--- config.mk ---
export PLATFORM = asap7
export DESIGN_NAME = mmr_scrub_ctrl
export DESIGN_NICKNAME = d
export VERILOG_FILES = /design/src/rtl/mmr_scrub_ctrl.sv
export SDC_FILE = /design/constraint.sdc
export NUM_CORES = 1
export LEC_CHECK = 0
export BUFFER_PORTS_ARGS = -buffer_cell BUFx2_ASAP7_75t_R
export CAP_MARGIN = 20
export CORE_UTILIZATION = 57
export CORNER = BC
export DETAILED_ROUTE_END_ITERATION = 12
export GPL_TIMING_DRIVEN = 0
export PLACE_DENSITY = 0.83
export SLEW_MARGIN = 15
export SYNTH_ARGS = -nofsm -noshare
export SYNTH_HDL_FRONTEND = slang
export SYNTH_SLANG_ARGS = --single-unit
--- constraint.sdc ---
# times in ps, capacitances in fF
create_clock -name clk_i -period 330 [get_ports clk_i]
set_input_delay 0 -clock clk_i [delete_from_list [all_inputs] [get_ports clk_i]]
set_output_delay 0 -clock clk_i [all_outputs]
set_load 2 [all_outputs]
--- src/rtl/mmr_scrub_ctrl.sv ---
// rtl/mmr_scrub_ctrl.sv - scrub scheduler for TMR/K-MMR register groups
// Periodically scans voter mismatch flags, refreshes flagged groups and re-checks them.
module mmr_scrub_ctrl #(
   parameter int N_REGS        = 8,
   parameter int IDX_W         = $clog2(N_REGS),
   parameter int CNT_W         = 16,
   parameter int SCAN_PERIOD   = 1024,
   parameter int SETTLE_CYCLES = 2
) (
   input  logic              clk_i,
   input  logic              rst_i,
   input  logic              enable_i,
   input  logic              clear_i,
   input  logic [N_REGS-1:0] mismatch_i,
   output logic              refresh_req_o,
   output logic [IDX_W-1:0]  refresh_idx_o,
   input  logic              refresh_ack_i,
   output logic              busy_o,
   output logic              scan_done_o,
   output logic [CNT_W-1:0]  seu_count_o,
   output logic [CNT_W-1:0]  stuck_count_o,
   output logic [N_REGS-1:0] stuck_o
);

   localparam int TMR_W = $clog2(SCAN_PERIOD);
   localparam int SET_W = (SETTLE_CYCLES > 1) ? $clog2(SETTLE_CYCLES) : 1;

   typedef enum logic [2:0] {
      ST_IDLE,
      ST_SCAN,
      ST_REFRESH,
      ST_SETTLE,
      ST_CHECK
   } state_t;

   state_t              state_q, state_d;
   logic [TMR_W-1:0]    timer_q, timer_d;
   logic [IDX_W-1:0]    idx_q, idx_d;
   logic [SET_W-1:0]    settle_q, settle_d;
   logic [CNT_W-1:0]    seu_q, seu_d;
   logic [CNT_W-1:0]    stk_cnt_q, stk_cnt_d;
   logic [N_REGS-1:0]   stuck_q, stuck_d;
   logic                req_q, busy_q, done_q, done_d;
   logic                seu_inc, stk_set, last_idx;

   assign last_idx = (idx_q == IDX_W'(N_REGS - 1));

   always_comb begin
      state_d  = state_q;
      timer_d  = timer_q;
      idx_d    = idx_q;
      settle_d = settle_q;
      seu_inc  = 1'b0;
      stk_set  = 1'b0;
      done_d   = 1'b0;
      case (state_q)
         ST_IDLE: begin
            if (!enable_i) begin
               timer_d = '0;
            end else if (timer_q == TMR_W'(SCAN_PERIOD - 1)) begin
               timer_d = '0;
               idx_d   = '0;
               state_d = ST_SCAN;
            end else begin
               timer_d = timer_q + TMR_W'(1);
            end
         end
         ST_SCAN: begin
            if (mismatch_i[idx_q]) begin
               seu_inc = 1'b1;
               state_d = ST_REFRESH;
            end else if (last_idx) begin
               done_d  = 1'b1;
               state_d = ST_IDLE;
            end else begin
               idx_d = idx_q + IDX_W'(1);
            end
         end
         ST_REFRESH: begin
            if (refresh_ack_i) begin
               settle_d = '0;
               state_d  = ST_SETTLE;
            end
         end
         ST_SETTLE: begin
            if (settle_q == SET_W'(SETTLE_CYCLES - 1)) begin
               settle_d = '0;
               state_d  = ST_CHECK;
            end else begin
               settle_d = settle_q + SET_W'(1);
            end
         end
         ST_CHECK: begin
            stk_set = mismatch_i[idx_q];
            if (last_idx) begin
               done_d  = 1'b1;
               state_d = ST_IDLE;
            end else begin
               idx_d   = idx_q + IDX_W'(1);
               state_d = ST_SCAN;
            end
         end
         default: state_d = ST_IDLE;
      endcase
   end

   // Clear has priority over any same-cycle increment or stuck-flag set.
   always_comb begin
      seu_d     = seu_q;
      stk_cnt_d = stk_cnt_q;
      stuck_d   = stuck_q;
      if (clear_i) begin
         seu_d     = '0;
         stk_cnt_d = '0;
         stuck_d   = '0;
      end else begin
         if (seu_inc && !(&seu_q)) seu_d = seu_q + CNT_W'(1);
         if (stk_set) begin
            stuck_d = stuck_q | (N_REGS'(1) << idx_q);
            if (!(&stk_cnt_q)) stk_cnt_d = stk_cnt_q + CNT_W'(1);
         end
      end
   end

   always_ff @(posedge clk_i) begin
      if (rst_i) begin
         state_q   <= ST_IDLE;
         timer_q   <= '0;
         idx_q     <= '0;
         settle_q  <= '0;
         seu_q     <= '0;
         stk_cnt_q <= '0;
         stuck_q   <= '0;
         req_q     <= 1'b0;
         busy_q    <= 1'b0;
         done_q    <= 1'b0;
      end else begin
         state_q   <= state_d;
         timer_q   <= timer_d;
         idx_q     <= idx_d;
         settle_q  <= settle_d;
         seu_q     <= seu_d;
         stk_cnt_q <= stk_cnt_d;
         stuck_q   <= stuck_d;
         req_q     <= (state_d == ST_REFRESH);
         busy_q    <= (state_d != ST_IDLE);
         done_q    <= done_d;
      end
   end

   assign refresh_req_o = req_q;
   assign refresh_idx_o = idx_q;
   assign busy_o        = busy_q;
   assign scan_done_o   = done_q;
   assign seu_count_o   = seu_q;
   assign stuck_count_o = stk_cnt_q;
   assign stuck_o       = stuck_q;

endmodule

==> results of run 1 <==
==> layout make-up <==
class                      instances  share of cell area [%]
timing repair buffer              66                   9.141
multi-input combinational        226                   43.07
clock buffer                      15                   2.853
sequential                        60                   33.24
inverter                          62                   5.208
tap                               64                   3.546
buffer                            15                   2.936
==> report_power, final <==
part           leakage (nW)  internal [mW]  switching (mW)  total, mW
Clock                  1.11         0.0988          0.0957      0.194
Combinational          23.3        0.00869          0.0107     0.0195
Sequential             9.90          0.272        0.000605      0.273
==> per-layer routing <==
layer / share of wire [%] / vias to the layer above
M1: - / 1381
M2: 40 / 1749
M3: 49 / 200
M4: 8.2 / 39
M5: 3.4 / 0
M6: 0 / 0
M7: 0 / -
==> placed cells by master (no fill, tap or decap), types with 2 or more instances in the layout <==
| cell | Yosys | layout |
|---|---|---|
| BUFx2_ASAP7_75t_R | 6 | 83 |
| INVx1_ASAP7_75t_R | 60 | 60 |
| DFFHQNx1_ASAP7_75t_R | 60 | 60 |
| AND3x1_ASAP7_75t_R | 31 | 31 |
| AO21x1_ASAP7_75t_R | 29 | 29 |
| NAND2x1_ASAP7_75t_R | 24 | 24 |
| NOR2x1_ASAP7_75t_R | 20 | 20 |
| OA21x2_ASAP7_75t_R | 16 | 16 |
| AND2x2_ASAP7_75t_R | 14 | 14 |
| OR3x1_ASAP7_75t_R | 12 | 12 |
| OR4x1_ASAP7_75t_R | 12 | 12 |
| AOI21x1_ASAP7_75t_R | 10 | 10 |
| OA211x2_ASAP7_75t_R | 10 | 10 |
| OR2x2_ASAP7_75t_R | 7 | 7 |
| BUFx6f_ASAP7_75t_R | 5 | 5 |
| OAI21x1_ASAP7_75t_R | 5 | 5 |
| AND4x1_ASAP7_75t_R | 5 | 5 |
| OR5x1_ASAP7_75t_R | 4 | 4 |
| AND5x1_ASAP7_75t_R | 4 | 4 |
| BUFx4f_ASAP7_75t_R | 1 | 3 |
| BUFx3_ASAP7_75t_R | 3 | 3 |
| AOI211x1_ASAP7_75t_R | 3 | 3 |
| INVx2_ASAP7_75t_R | 2 | 2 |
| AO221x1_ASAP7_75t_R | 2 | 2 |
| XNOR2x2_ASAP7_75t_R | 2 | 2 |
| NAND3x1_ASAP7_75t_R | 2 | 2 |
| XOR2x2_ASAP7_75t_R | 2 | 2 |
| OR4x2_ASAP7_75t_R | 2 | 2 |
| OR3x2_ASAP7_75t_R | 2 | 2 |
| AND4x2_ASAP7_75t_R | 2 | 2 |
| BUFx12_ASAP7_75t_R | 0 | 2 |
==> cells in the mapped netlist, drive strengths merged <==
library cell  count  area, um2
NOR2             20      1.750
AOI211            3     0.5249
AO221             2     0.2916
AOI221            1     0.2041
OR4              14      1.458
OR5               4     0.4666
AND3             32      2.814
INV              62      2.741
OR2               7     0.6124
OA211            10      1.166
XOR2              2     0.3208
AOI21            10      1.166
AND5              4     0.4666
BUF              15      1.545
NAND3             3     0.6124
AO21             29      2.537
XNOR2             2     0.3208
NOR3              1     0.1604
OA21             16      1.633
DFFHQN           60      17.50
OAI21             5     0.5832
AND4              7     0.7436
AND2             14      1.225
AO22              1     0.1312
NAND2            24      2.100
OR3              15      1.385
==> stage by stage <==
step	hold slack [ps]	area (um2)	std cells
6_report	6.152	52.63	508
5_1_grt	6.963	52.63	508
4_1_cts	6.054	52.63	508
3_5_place_dp	20.86	50.48	484
3_3_place_gp	22.09	50.48	484
2_1_floorplan	16.68	44.45	363
==> critical path, cell delays in order, from the launching register on <==
cell	delay, ps
DFFHQNx1_ASAP7_75t_R	52
OR4x2_ASAP7_75t_R	42
OR3x2_ASAP7_75t_R	35
OR5x1_ASAP7_75t_R	39
AND4x2_ASAP7_75t_R	22
BUFx6f_ASAP7_75t_R	19
NAND3x2_ASAP7_75t_R	16
AND3x2_ASAP7_75t_R	21
==> worst paths after layout <==
check / from / to / slack (ps) / cells after the start
max reg2reg: seu_count_o[0]$_SDFFE_PP0P_ / seu_count_o[9]$_SDFFE_PP0P_ / 75 / 7
min reg2reg: stuck_o[6]$_SDFFE_PP0P_ / stuck_o[6]$_SDFFE_PP0P_ / 36 / 1
max: seu_count_o[0]$_SDFFE_PP0P_ / seu_count_o[9]$_SDFFE_PP0P_ / 75 / 7
min: clear_i / stuck_count_o[10]$_SDFFE_PP0P_ / 6 / 6
==> sequential cells by signal (all words and copies together) (netlist names) <==
register,flops
state_q,3
busy_o,1
stuck_o,8
refresh_idx_o,3
stuck_count_o,16
scan_done_o,1
refresh_req_o,1
timer_q,10
settle_q,1
seu_count_o,16
==> cell families after synthesis <==
logic type | after synthesis | share of synthesized area, %
AOI/OAI and AO/OA | 77 | 18.53
DFF | 60 | 39.36
xor gates and xnor gates | 4 | 1.443
buffers and inverters | 77 | 9.643
and+or+nand+nor | 145 | 31.03
==> repair_timing <==
item                                   in CTS  in global routing
endpoints found under the hold margin      33                  0
hold buffers                                9                  0
setup endpoints to repair                   0                  0
==> summary.md, run 1 <==
In the final layout, the multi-input gates occupy 22.67 um2. In the final routing, the length of wire on M2 measures 322 um. After detailed routing, the number of vias per cell comes to 6.632. The tools report the Yosys warning count as 1. The global placer's final weighted congestion is 0.5537, and the synthesis-to-finish area growth is 18.40%. Die footprint: 117.3 um2. TritonCTS built the clock tree.

The wire length of the first global-routing pass was 1371 um; the maximum fanout count along the critical path was 10. The total of fill cells in the finished design was 413; the M2 global-route usage was 18.52%. The routed wire length on M4 was 67 um.

The number of hold violations in the final report was 0; the initial standard-cell utilization of the core was 58.45%. The data required time at the worst endpoint is 367 ps. The average size of a mapped cell is 0.1225 um2.

The run gives 74.25 ps as the post-placement setup slack. For the global route total overflow, the log shows 0. The critical path class was flip-flop to flip-flop. The final core utilization came out at 69.21%.

The logs give 0 ps for the accumulated negative setup slack and 2.374% for the M4 track demand over resource in global routing. Counting along the longest clock path gives a buffer depth of 2. The sequential cells in the finished layout cover a total of 17.50 um2. The worst-case IR drop observed on VDD is 2.231 mV. The clock transition at the registers of the reported paths works out to 23 ps. Setup repair after global routing left no endpoint under its margin. Data arrives at the worst endpoint at 292 ps.

For the leakage power figure, the log shows 34.27 nW. When the netlist entered floorplanning its net count stood at 376. The number of unique standard cell types used by synthesis came out at 36. The root buffer cell chosen for the clock tree is BUFx2_ASAP7_75t_R.

Of the cells placed in the final design, the portion with a size suffix greater than 1 is 35.59%. Class of the tightest hold or removal check: input port to flip-flop. Highest-utilization routing layer at the global route stage: M2. Core area: 76.05 um2. The maximum clock rate was 3918 MHz; the headroom to the max-slew limit was 79.33%.

The total design power is 0.4869 mW. The worst setup path is captured at a flip-flop. For the pin with the worst max-slew slack, the measured transition is 66.13 ps. Number of max-slew violations in the final report: 0.

The net count of the finished layout is 453. First-pass iteration count of the detailed router: 4. Initial detailed-routing violation count: 118. The total power divided by cell area is 9251 nW/um2, and the clock tree skew after final layout is 3.526 ps. The logs give 8.585% for the overall track demand over capacity in global routing and 0 for the max-cap check violation count. In the finished design, the share of the clock period the worst path needs comes to 77.34%.

The run gives 60 as the number of clock sinks seen by CTS. The total of cells resized after clock tree synthesis is 0. Dividing the detail-routed wire length by the instance count gives 1.604 um. After clock tree synthesis, the setup repair step added 0 buffers.

The die is 10.83 um wide. For the worst-skew pair, the clock arrives at the later sink with an insertion delay of 44 ps. The run finished with clean final reports.

In this run the remaining antenna-violating nets after routing total 0. The H-tree was split into 3 levels. The number of clock buffers inserted by TritonCTS was 9.

The setup slack after layout is 74.79 ps, and the count of input and output buffers is 57. Synthesis handed over a netlist of 363 instances. Counting I/O delays and the setup requirement, the final critical path takes 255.2 ps. The detailed placement HPWL is 617.3 um, and the total of flip-flops plus latches after synthesis is 60. Type of origin of the critical path: a flip-flop. For this design the top-level I/O count stands at 59. For the M3 usage in global routing, the log shows 17.70%.

Setup violations remaining at the end of the flow were counted as 0. The total M3 wirelength after detailed routing is 396 um. Post-synthesis instance area: 44.45 um2. The vertical extent of the die works out to 10.83 um. The sequential area share after synthesis was 39.36%. Summing over every cut layer, the via total after detailed routing is 3369. The antenna diode instance count was 0. Entering global routing, the biggest net connects 11 pins. Number of global-route vias before repair: 3244. The sum of routed wire length over all layers was 815 um; the row count was 32. The residual DRC count came out at 0.
(Power assumes the default switching activity.)
==> run 2, diff against run 1 <==
==> constraint.sdc (replaced) <==
# times in ps, capacitances in fF
create_clock -name clk_i -period 255 [get_ports clk_i]
set_input_delay 0 -clock clk_i [delete_from_list [all_inputs] [get_ports clk_i]]
set_output_delay 0 -clock clk_i [all_outputs]
set_load 2 [all_outputs]
==> summary.md, run 2 (synthesis gave the netlist of run 1 again) <==
The run finished with clean final reports. The setup slack after layout came out at 6.512 ps (was 74.79 ps). The wire length of the first global-routing pass is 1371 um (unchanged).

The number of max-slew violations in the final report is 0 (unchanged). Maximum clock rate: 4024 MHz (was 3918 MHz). The final cell area excluding filler cells is 53.00 um2 (was 52.63 um2). For the first-pass iteration count of the detailed router, the log shows 4 (unchanged). The global route total overflow was 0 (unchanged); the data required time at the worst endpoint was 294 ps (was 367 ps).

The tools report the type of origin of the critical path as a flip-flop (unchanged). The residual DRC count was 0 (unchanged); the total of fill cells in the finished design was 416 (was 413). The run gives 512 (was 508) as the final non-filler cell total. The buffer levels on the longest clock path is 2 (unchanged). Top library cells by usage in the layout, fill and taps aside: BUFx2_ASAP7_75t_R (83), INVx1_ASAP7_75t_R (60), DFFHQNx1_ASAP7_75t_R (59) (was BUFx2_ASAP7_75t_R (83), INVx1_ASAP7_75t_R (60), DFFHQNx1_ASAP7_75t_R (60)).

The post-route clock period utilization is 97.45% (was 77.34%). The total power divided by cell area is 11920 nW/um2 (was 9251 nW/um2), and the post-route minimum period is 248.5 ps (was 255.2 ps). I/O pin count: 59 (unchanged).

The worst hold path depth is 6 (unchanged), and the number of global-route vias before repair is 3244 (unchanged). The class of the tightest hold or removal check was input port to flip-flop (unchanged). The floorplan die width was 10.83 um (unchanged). The number of vias per cell was 6.547 (was 6.632).

The antenna diode instance count is 0 (unchanged), and the number of failing setup endpoints in the final timing report is 0 (unchanged). The leakage power figure is 34.76 nW (was 34.27 nW), and the initial detailed-routing violation count is 101 (was 118). The H-tree depth was 3 (unchanged); the overall track demand over capacity in global routing was 8.585% (unchanged). The global placer's final weighted congestion is 0.5537 (unchanged). The pin count of the biggest net entering global routing is 11 (unchanged). The synthesis-to-finish area growth is 19.22% (was 18.40%), and the initial standard-cell utilization of the core is 58.45% (unchanged). The tools report the detailed placement HPWL as 617.3 um (unchanged). The tools report the headroom to the max-slew limit as 80.72% (was 79.33%). The core area was 76.05 um2 (unchanged). The logs give 0 (unchanged) for the number of hold violations in the final report and 2.374% (unchanged) for the M4 track demand over resource in global routing. Setup repair after global routing left no endpoint under its margin. The number of clock sinks seen by CTS is 60 (unchanged), and the post-place instance area is 50.48 um2 (unchanged). Net total in the final layout: 457 (was 453). For the row count, the log shows 32 (unchanged). The clock tree skew after final layout is 3.506 ps (was 3.526 ps), and the sum of routed wire length over all layers is 818 um (was 815 um).

The post-detailed-route count of antenna-violating nets was 0 (unchanged); the max-cap check violation count was 0 (unchanged). The via total after detailed routing is 3352 (was 3369). The maximum fanout count along the critical path was 10 (unchanged); the final-layout worst hold slack was 6.237 ps (was 6.152 ps). Count of input and output buffers: 57 (unchanged). The clock transition at the registers of the reported paths is 23 ps (about the same).

The kind of end point of the critical path is a flip-flop (unchanged). Depth of the most critical reg-to-reg path: 7 (unchanged). The highest-utilization routing layer at the global route stage is M2 (unchanged).

For the number of clock buffers inserted by TritonCTS, the log shows 9 (unchanged). The average wire per cell in the routed design is 1.598 um (was 1.604 um). The M2 global-route usage is 18.52% (unchanged), and the clock network latency to the later pin of the worst-skew pair is 44 ps (about the same). The die footprint came out at 117.3 um2 (unchanged). Root buffer cell: BUFx2_ASAP7_75t_R (unchanged). TritonCTS built the clock tree. The tools report the final core utilization as 69.69% (was 69.21%). The critical path class is flip-flop to flip-flop (unchanged). The vertical extent of the die is 10.83 um (unchanged). The fraction of final layout cells with drive strength greater than 1 was 36.38% (was 35.59%). The run gives 288 ps (was 292 ps) as the data arrival time of the critical path. The slew at the pin closest to its max-slew limit works out to 61.68 ps (was 66.13 ps). The commonest non-fill, non-tap cell in the layout is BUFx2_ASAP7_75t_R (unchanged). The post-placement setup slack came out at -0.7541 ps (was 74.25 ps).

The logs give 17.70% (unchanged) for the M3 usage in global routing and 2.890 mV (was 2.231 mV) for the maximum VDD drop. Post-placement cell count: 484 (unchanged).
==> run 2: cell types whose count changed in the layout (fill, tap and decap cells not counted), sizes merged <==
cell	change
BUF	+4
==> run 2: final timing paths <==
| check | startpoint | end | slack (ps) |
|---|---|---|---|
| max | seu_count_o[1]$_SDFFE_PP0P_ | seu_count_o[9]$_SDFFE_PP0P_ | 7 |
| min | clear_i | stuck_count_o[10]$_SDFFE_PP0P_ | 6 |
| max reg2reg | seu_count_o[1]$_SDFFE_PP0P_ | seu_count_o[9]$_SDFFE_PP0P_ | 7 |
| min reg2reg | stuck_o[6]$_SDFFE_PP0P_ | stuck_o[6]$_SDFFE_PP0P_ | 36 |
==> run 2: stage by stage <==
| step | TNS, ps | total power [mW] |
|---|---|---|
| after floorplan | 0 | 0.3836 |
| after global placement | -1.168 | 0.3901 |
| after detailed placement | -0.7541 | 0.3903 |
| after CTS | 0 | 0.6313 |
| after global routing | 0 | 0.6448 |
| final | 0 | 0.6316 |
==> run 2: cell type report <==
cell class,count,area (um2),share of cell area (%)
Timing Repair Buffer,70,5.161,9.739
Tap cell,64,1.866,3.521
Buffer,15,1.545,2.916
Sequential cell,60,17.51,33.04
Multi-Input combinational cell,226,22.67,42.78
Inverter,62,2.741,5.172
Clock buffer,15,1.502,2.834
==> run 2: critical path: stages (launching register included) <==
cell and delay [ps]:
DFFHQNx1_ASAP7_75t_R 48, OR4x2_ASAP7_75t_R 41, OR3x2_ASAP7_75t_R 35, OR5x1_ASAP7_75t_R 39, AND4x2_ASAP7_75t_R 21, BUFx6f_ASAP7_75t_R 18
NAND3x2_ASAP7_75t_R 15, AND3x2_ASAP7_75t_R 21
==> run 2: repair_timing <==
action,in CTS,in global routing
hold buffers,9,0
hold endpoints to repair,33,0
setup buffers,0,4
setup endpoints to repair,0,2
resized for setup,0,1
==> run 2: routing by layer <==
metal / vias up / routed length (um)
M4: 37 / 59
M6: 0 / 3
M7: - / 0
M3: 175 / 401
M1: 1389 / -
M5: 3 / 28
M2: 1748 / 325
==> run 2: where the power goes <==
group	total (mW)	internal [mW]	switching [mW]
sequential	0.353	0.353	0.000782
clock	0.252	0.128	0.124
combinational	0.0262	0.0121	0.0142
==> run 3, diff against run 2 <==
--- a/config.mk
+++ b/config.mk
@@ -11,7 +11,7 @@
 export CORNER = BC
 export DETAILED_ROUTE_END_ITERATION = 12
 export GPL_TIMING_DRIVEN = 0
-export PLACE_DENSITY = 0.83
+export PLACE_DENSITY = 0.87
 export SLEW_MARGIN = 15
 export SYNTH_ARGS = -nofsm -noshare
 export SYNTH_HDL_FRONTEND = slang
==> summary.md, run 3 (synthesis gave the netlist of run 1 again) <==
The flow ran to the end, and the final reports show no timing, DRC or antenna violations. Top library cells by usage in the layout, fill and taps aside: BUFx2_ASAP7_75t_R (84), INVx1_ASAP7_75t_R (60), DFFHQNx1_ASAP7_75t_R (59) (was BUFx2_ASAP7_75t_R (83), INVx1_ASAP7_75t_R (60), DFFHQNx1_ASAP7_75t_R (59)). The tools report the worst-case register-to-register setup slack as 4 ps (was 7 ps). The data arrival time of the critical path is 289 ps (was 288 ps), and the number of max-slew violations in the final report is 0 (unchanged).

The detailed placement HPWL was 643.7 um (was 617.3 um); the initial standard-cell utilization of the core was 58.45% (unchanged). TritonCTS built the clock tree. The final cell area excluding filler cells is 52.71 um2 (was 53.00 um2). The number of hold violations in the final report came out at 0 (unchanged). The tools report the launch instance of the worst register-to-register path as seu_count_o[0]$_SDFFE_PP0P_ (was seu_count_o[1]$_SDFFE_PP0P_).

The data required time at the worst endpoint is 293 ps (was 294 ps). The tools report the hold-critical path endpoint as stuck_count_o[10]$_SDFFE_PP0P_ (unchanged). The maximum fanout count along the critical path is 10 (unchanged), and the row count is 32 (unchanged).

Class of the tightest hold or removal check: input port to flip-flop (unchanged). The tools report the root buffer cell as BUFx2_ASAP7_75t_R (unchanged). The buffer levels on the longest clock path came out at 2 (unchanged). The tools report the clock tree skew after final layout as 3.689 ps (was 3.506 ps).

The kind of end point of the critical path was a flip-flop (unchanged). The post-route clock period utilization was 98.41% (was 97.45%); the worst hold path depth was 6 (unchanged). The tools report the maximum VDD drop as 3.039 mV (was 2.890 mV). The run gives 0 (unchanged) as the post-detailed-route count of antenna-violating nets.

Pin count of the biggest net entering global routing: 11 (unchanged). The logs give 9 (unchanged) for the number of clock buffers inserted by TritonCTS and 3 (was 4) for the first-pass iteration count of the detailed router. The tools report the start point of the critical path as seu_count_o[0]$_SDFFE_PP0P_ (was seu_count_o[1]$_SDFFE_PP0P_). The fraction of final layout cells with drive strength greater than 1 works out to 36.38% (unchanged).

For the clock network latency to the later pin of the worst-skew pair, the log shows 45 ps (was 44 ps). The number of clock sinks seen by CTS is 60 (unchanged), and the post-placement cell count is 484 (unchanged). The vertical extent of the die is 10.83 um (unchanged).

The depth of the most critical reg-to-reg path was 7 (unchanged). Number of failing setup endpoints in the final timing report: 0 (unchanged). The slew at the pin closest to its max-slew limit was 70.38 ps (was 61.68 ps). The net total in the final layout was 457 (unchanged); the total power divided by cell area was 11230 nW/um2 (was 11920 nW/um2). The tools report the type of origin of the critical path as a flip-flop (unchanged). The critical path class is flip-flop to flip-flop (unchanged). The H-tree depth was 3 (unchanged); the sum of routed wire length over all layers was 844 um (was 818 um). The global placer's final weighted congestion was 0.5367 (was 0.5537); the number of vias per cell was 6.770 (was 6.547). The global route total overflow is 0 (unchanged). The number of global-route vias before repair came out at 3291 (was 3244). The via total after detailed routing was 3466 (was 3352). The residual DRC count came out at 0 (unchanged).

The floorplan die width is 10.83 um (unchanged), and the total design power is 0.5921 mW (was 0.6316 mW). Antenna diode instance count: 0 (unchanged). The core area was 76.05 um2 (unchanged). The clock transition at the registers of the reported paths is 22 ps (was 23 ps). The headroom to the max-slew limit came out at 78.01% (was 80.72%). Setup repair after global routing left no endpoint under its margin. Count of input and output buffers: 57 (unchanged). For the wire length of the first global-routing pass, the log shows 1422 um (was 1371 um). The tools report the launch instance of the worst min-delay path as clear_i (unchanged). The tools report the max-cap check violation count as 0 (unchanged).

The tools report the final non-filler cell total as 512 (unchanged). The maximum clock rate is 3985 MHz (was 4024 MHz). For the leakage power figure, the log shows 34.53 nW (was 34.76 nW). The tools report the die footprint as 117.3 um2 (unchanged). The synthesis-to-finish area growth was 18.56% (was 19.22%).

The average wire per cell in the routed design was 1.648 um (was 1.598 um); the overall track demand over capacity in global routing was 8.993% (was 8.585%). The tools report the reg-to-reg critical path endpoint as seu_count_o[9]$_SDFFE_PP0P_ (unchanged). The post-route minimum period was 251.0 ps (was 248.5 ps). The post-place instance area is 50.48 um2 (unchanged). The initial detailed-routing violation count is 101 (unchanged). The final-layout worst hold slack is 7.199 ps (was 6.237 ps). Commonest non-fill, non-tap cell in the layout: BUFx2_ASAP7_75t_R (unchanged). The I/O pin count came out at 59 (unchanged).
-- run 3: worst max-delay path by stage --
| stage | endpoint | cells after the start |
|---|---|---|
| 2_1_floorplan | seu_count_o[9]$_SDFFE_PP0P_ | 7 |
| 3_3_place_gp | seu_count_o[9]$_SDFFE_PP0P_ | 7 |
| 3_5_place_dp | seu_count_o[9]$_SDFFE_PP0P_ | 7 |
| 4_1_cts | seu_count_o[9]$_SDFFE_PP0P_ | 7 |
| 5_1_grt | seu_count_o[9]$_SDFFE_PP0P_ | 7 |
| 6_report | seu_count_o[9]$_SDFFE_PP0P_ | 7 |
-- run 3: repair_timing --
item | CTS | global route
hold buffers | 9 | 1
gates resized for setup | 0 | 1
setup buffers | 0 | 3
hold endpoints to repair | 32 | 1
setup endpoints to repair | 0 | 4
-- run 3: layer usage --
metal / GRT usage (%) / vias up / routed length, um
M1: - / 1389 / -
M2: 19.55 / 1838 / 322
M3: 18.65 / 196 / 430
M4: 2.808 / 43 / 65
M5: 2.674 / 0 / 25
M6: 0 / 0 / 0
M7: 0 / - / 0
-- run 3: final cells by class --
type / count / area [um2]
fillers: 422 / 23.34
multi-input cells: 226 / 22.67
flip-flops and latches: 60 / 17.51
repair buffers: 70 / 5.147
inverters: 62 / 2.741
well taps: 64 / 1.866
plain buffers: 15 / 1.545
clock buffers: 14 / 1.152
clock inverters: 1 / 0.07290
-- run 3: critical path, stage by stage, from the launching register on --
cell                  delay, ps
DFFHQNx2_ASAP7_75t_R         49
OR4x2_ASAP7_75t_R            39
OR3x2_ASAP7_75t_R            35
OR5x1_ASAP7_75t_R            39
AND4x2_ASAP7_75t_R           22
BUFx6f_ASAP7_75t_R           18
NAND3x2_ASAP7_75t_R          16
AND3x2_ASAP7_75t_R           21
-- run 3: through the flow --
step,setup TNS (ps),util (%),setup slack (ps)
floorplan,0,-,11.36
global placement,-0.8238,66.37,-0.8238
detailed placement,-2.003,66.37,-2.003
CTS,0,68.85,0.9875
global route,0,69.31,0.1674
finish,0,69.31,4.045
-- run 3: power breakdown --
part           internal, mW  switching (mW)
sequential            0.352        0.000763
combinational        0.0113          0.0140
clock                0.0867           0.127
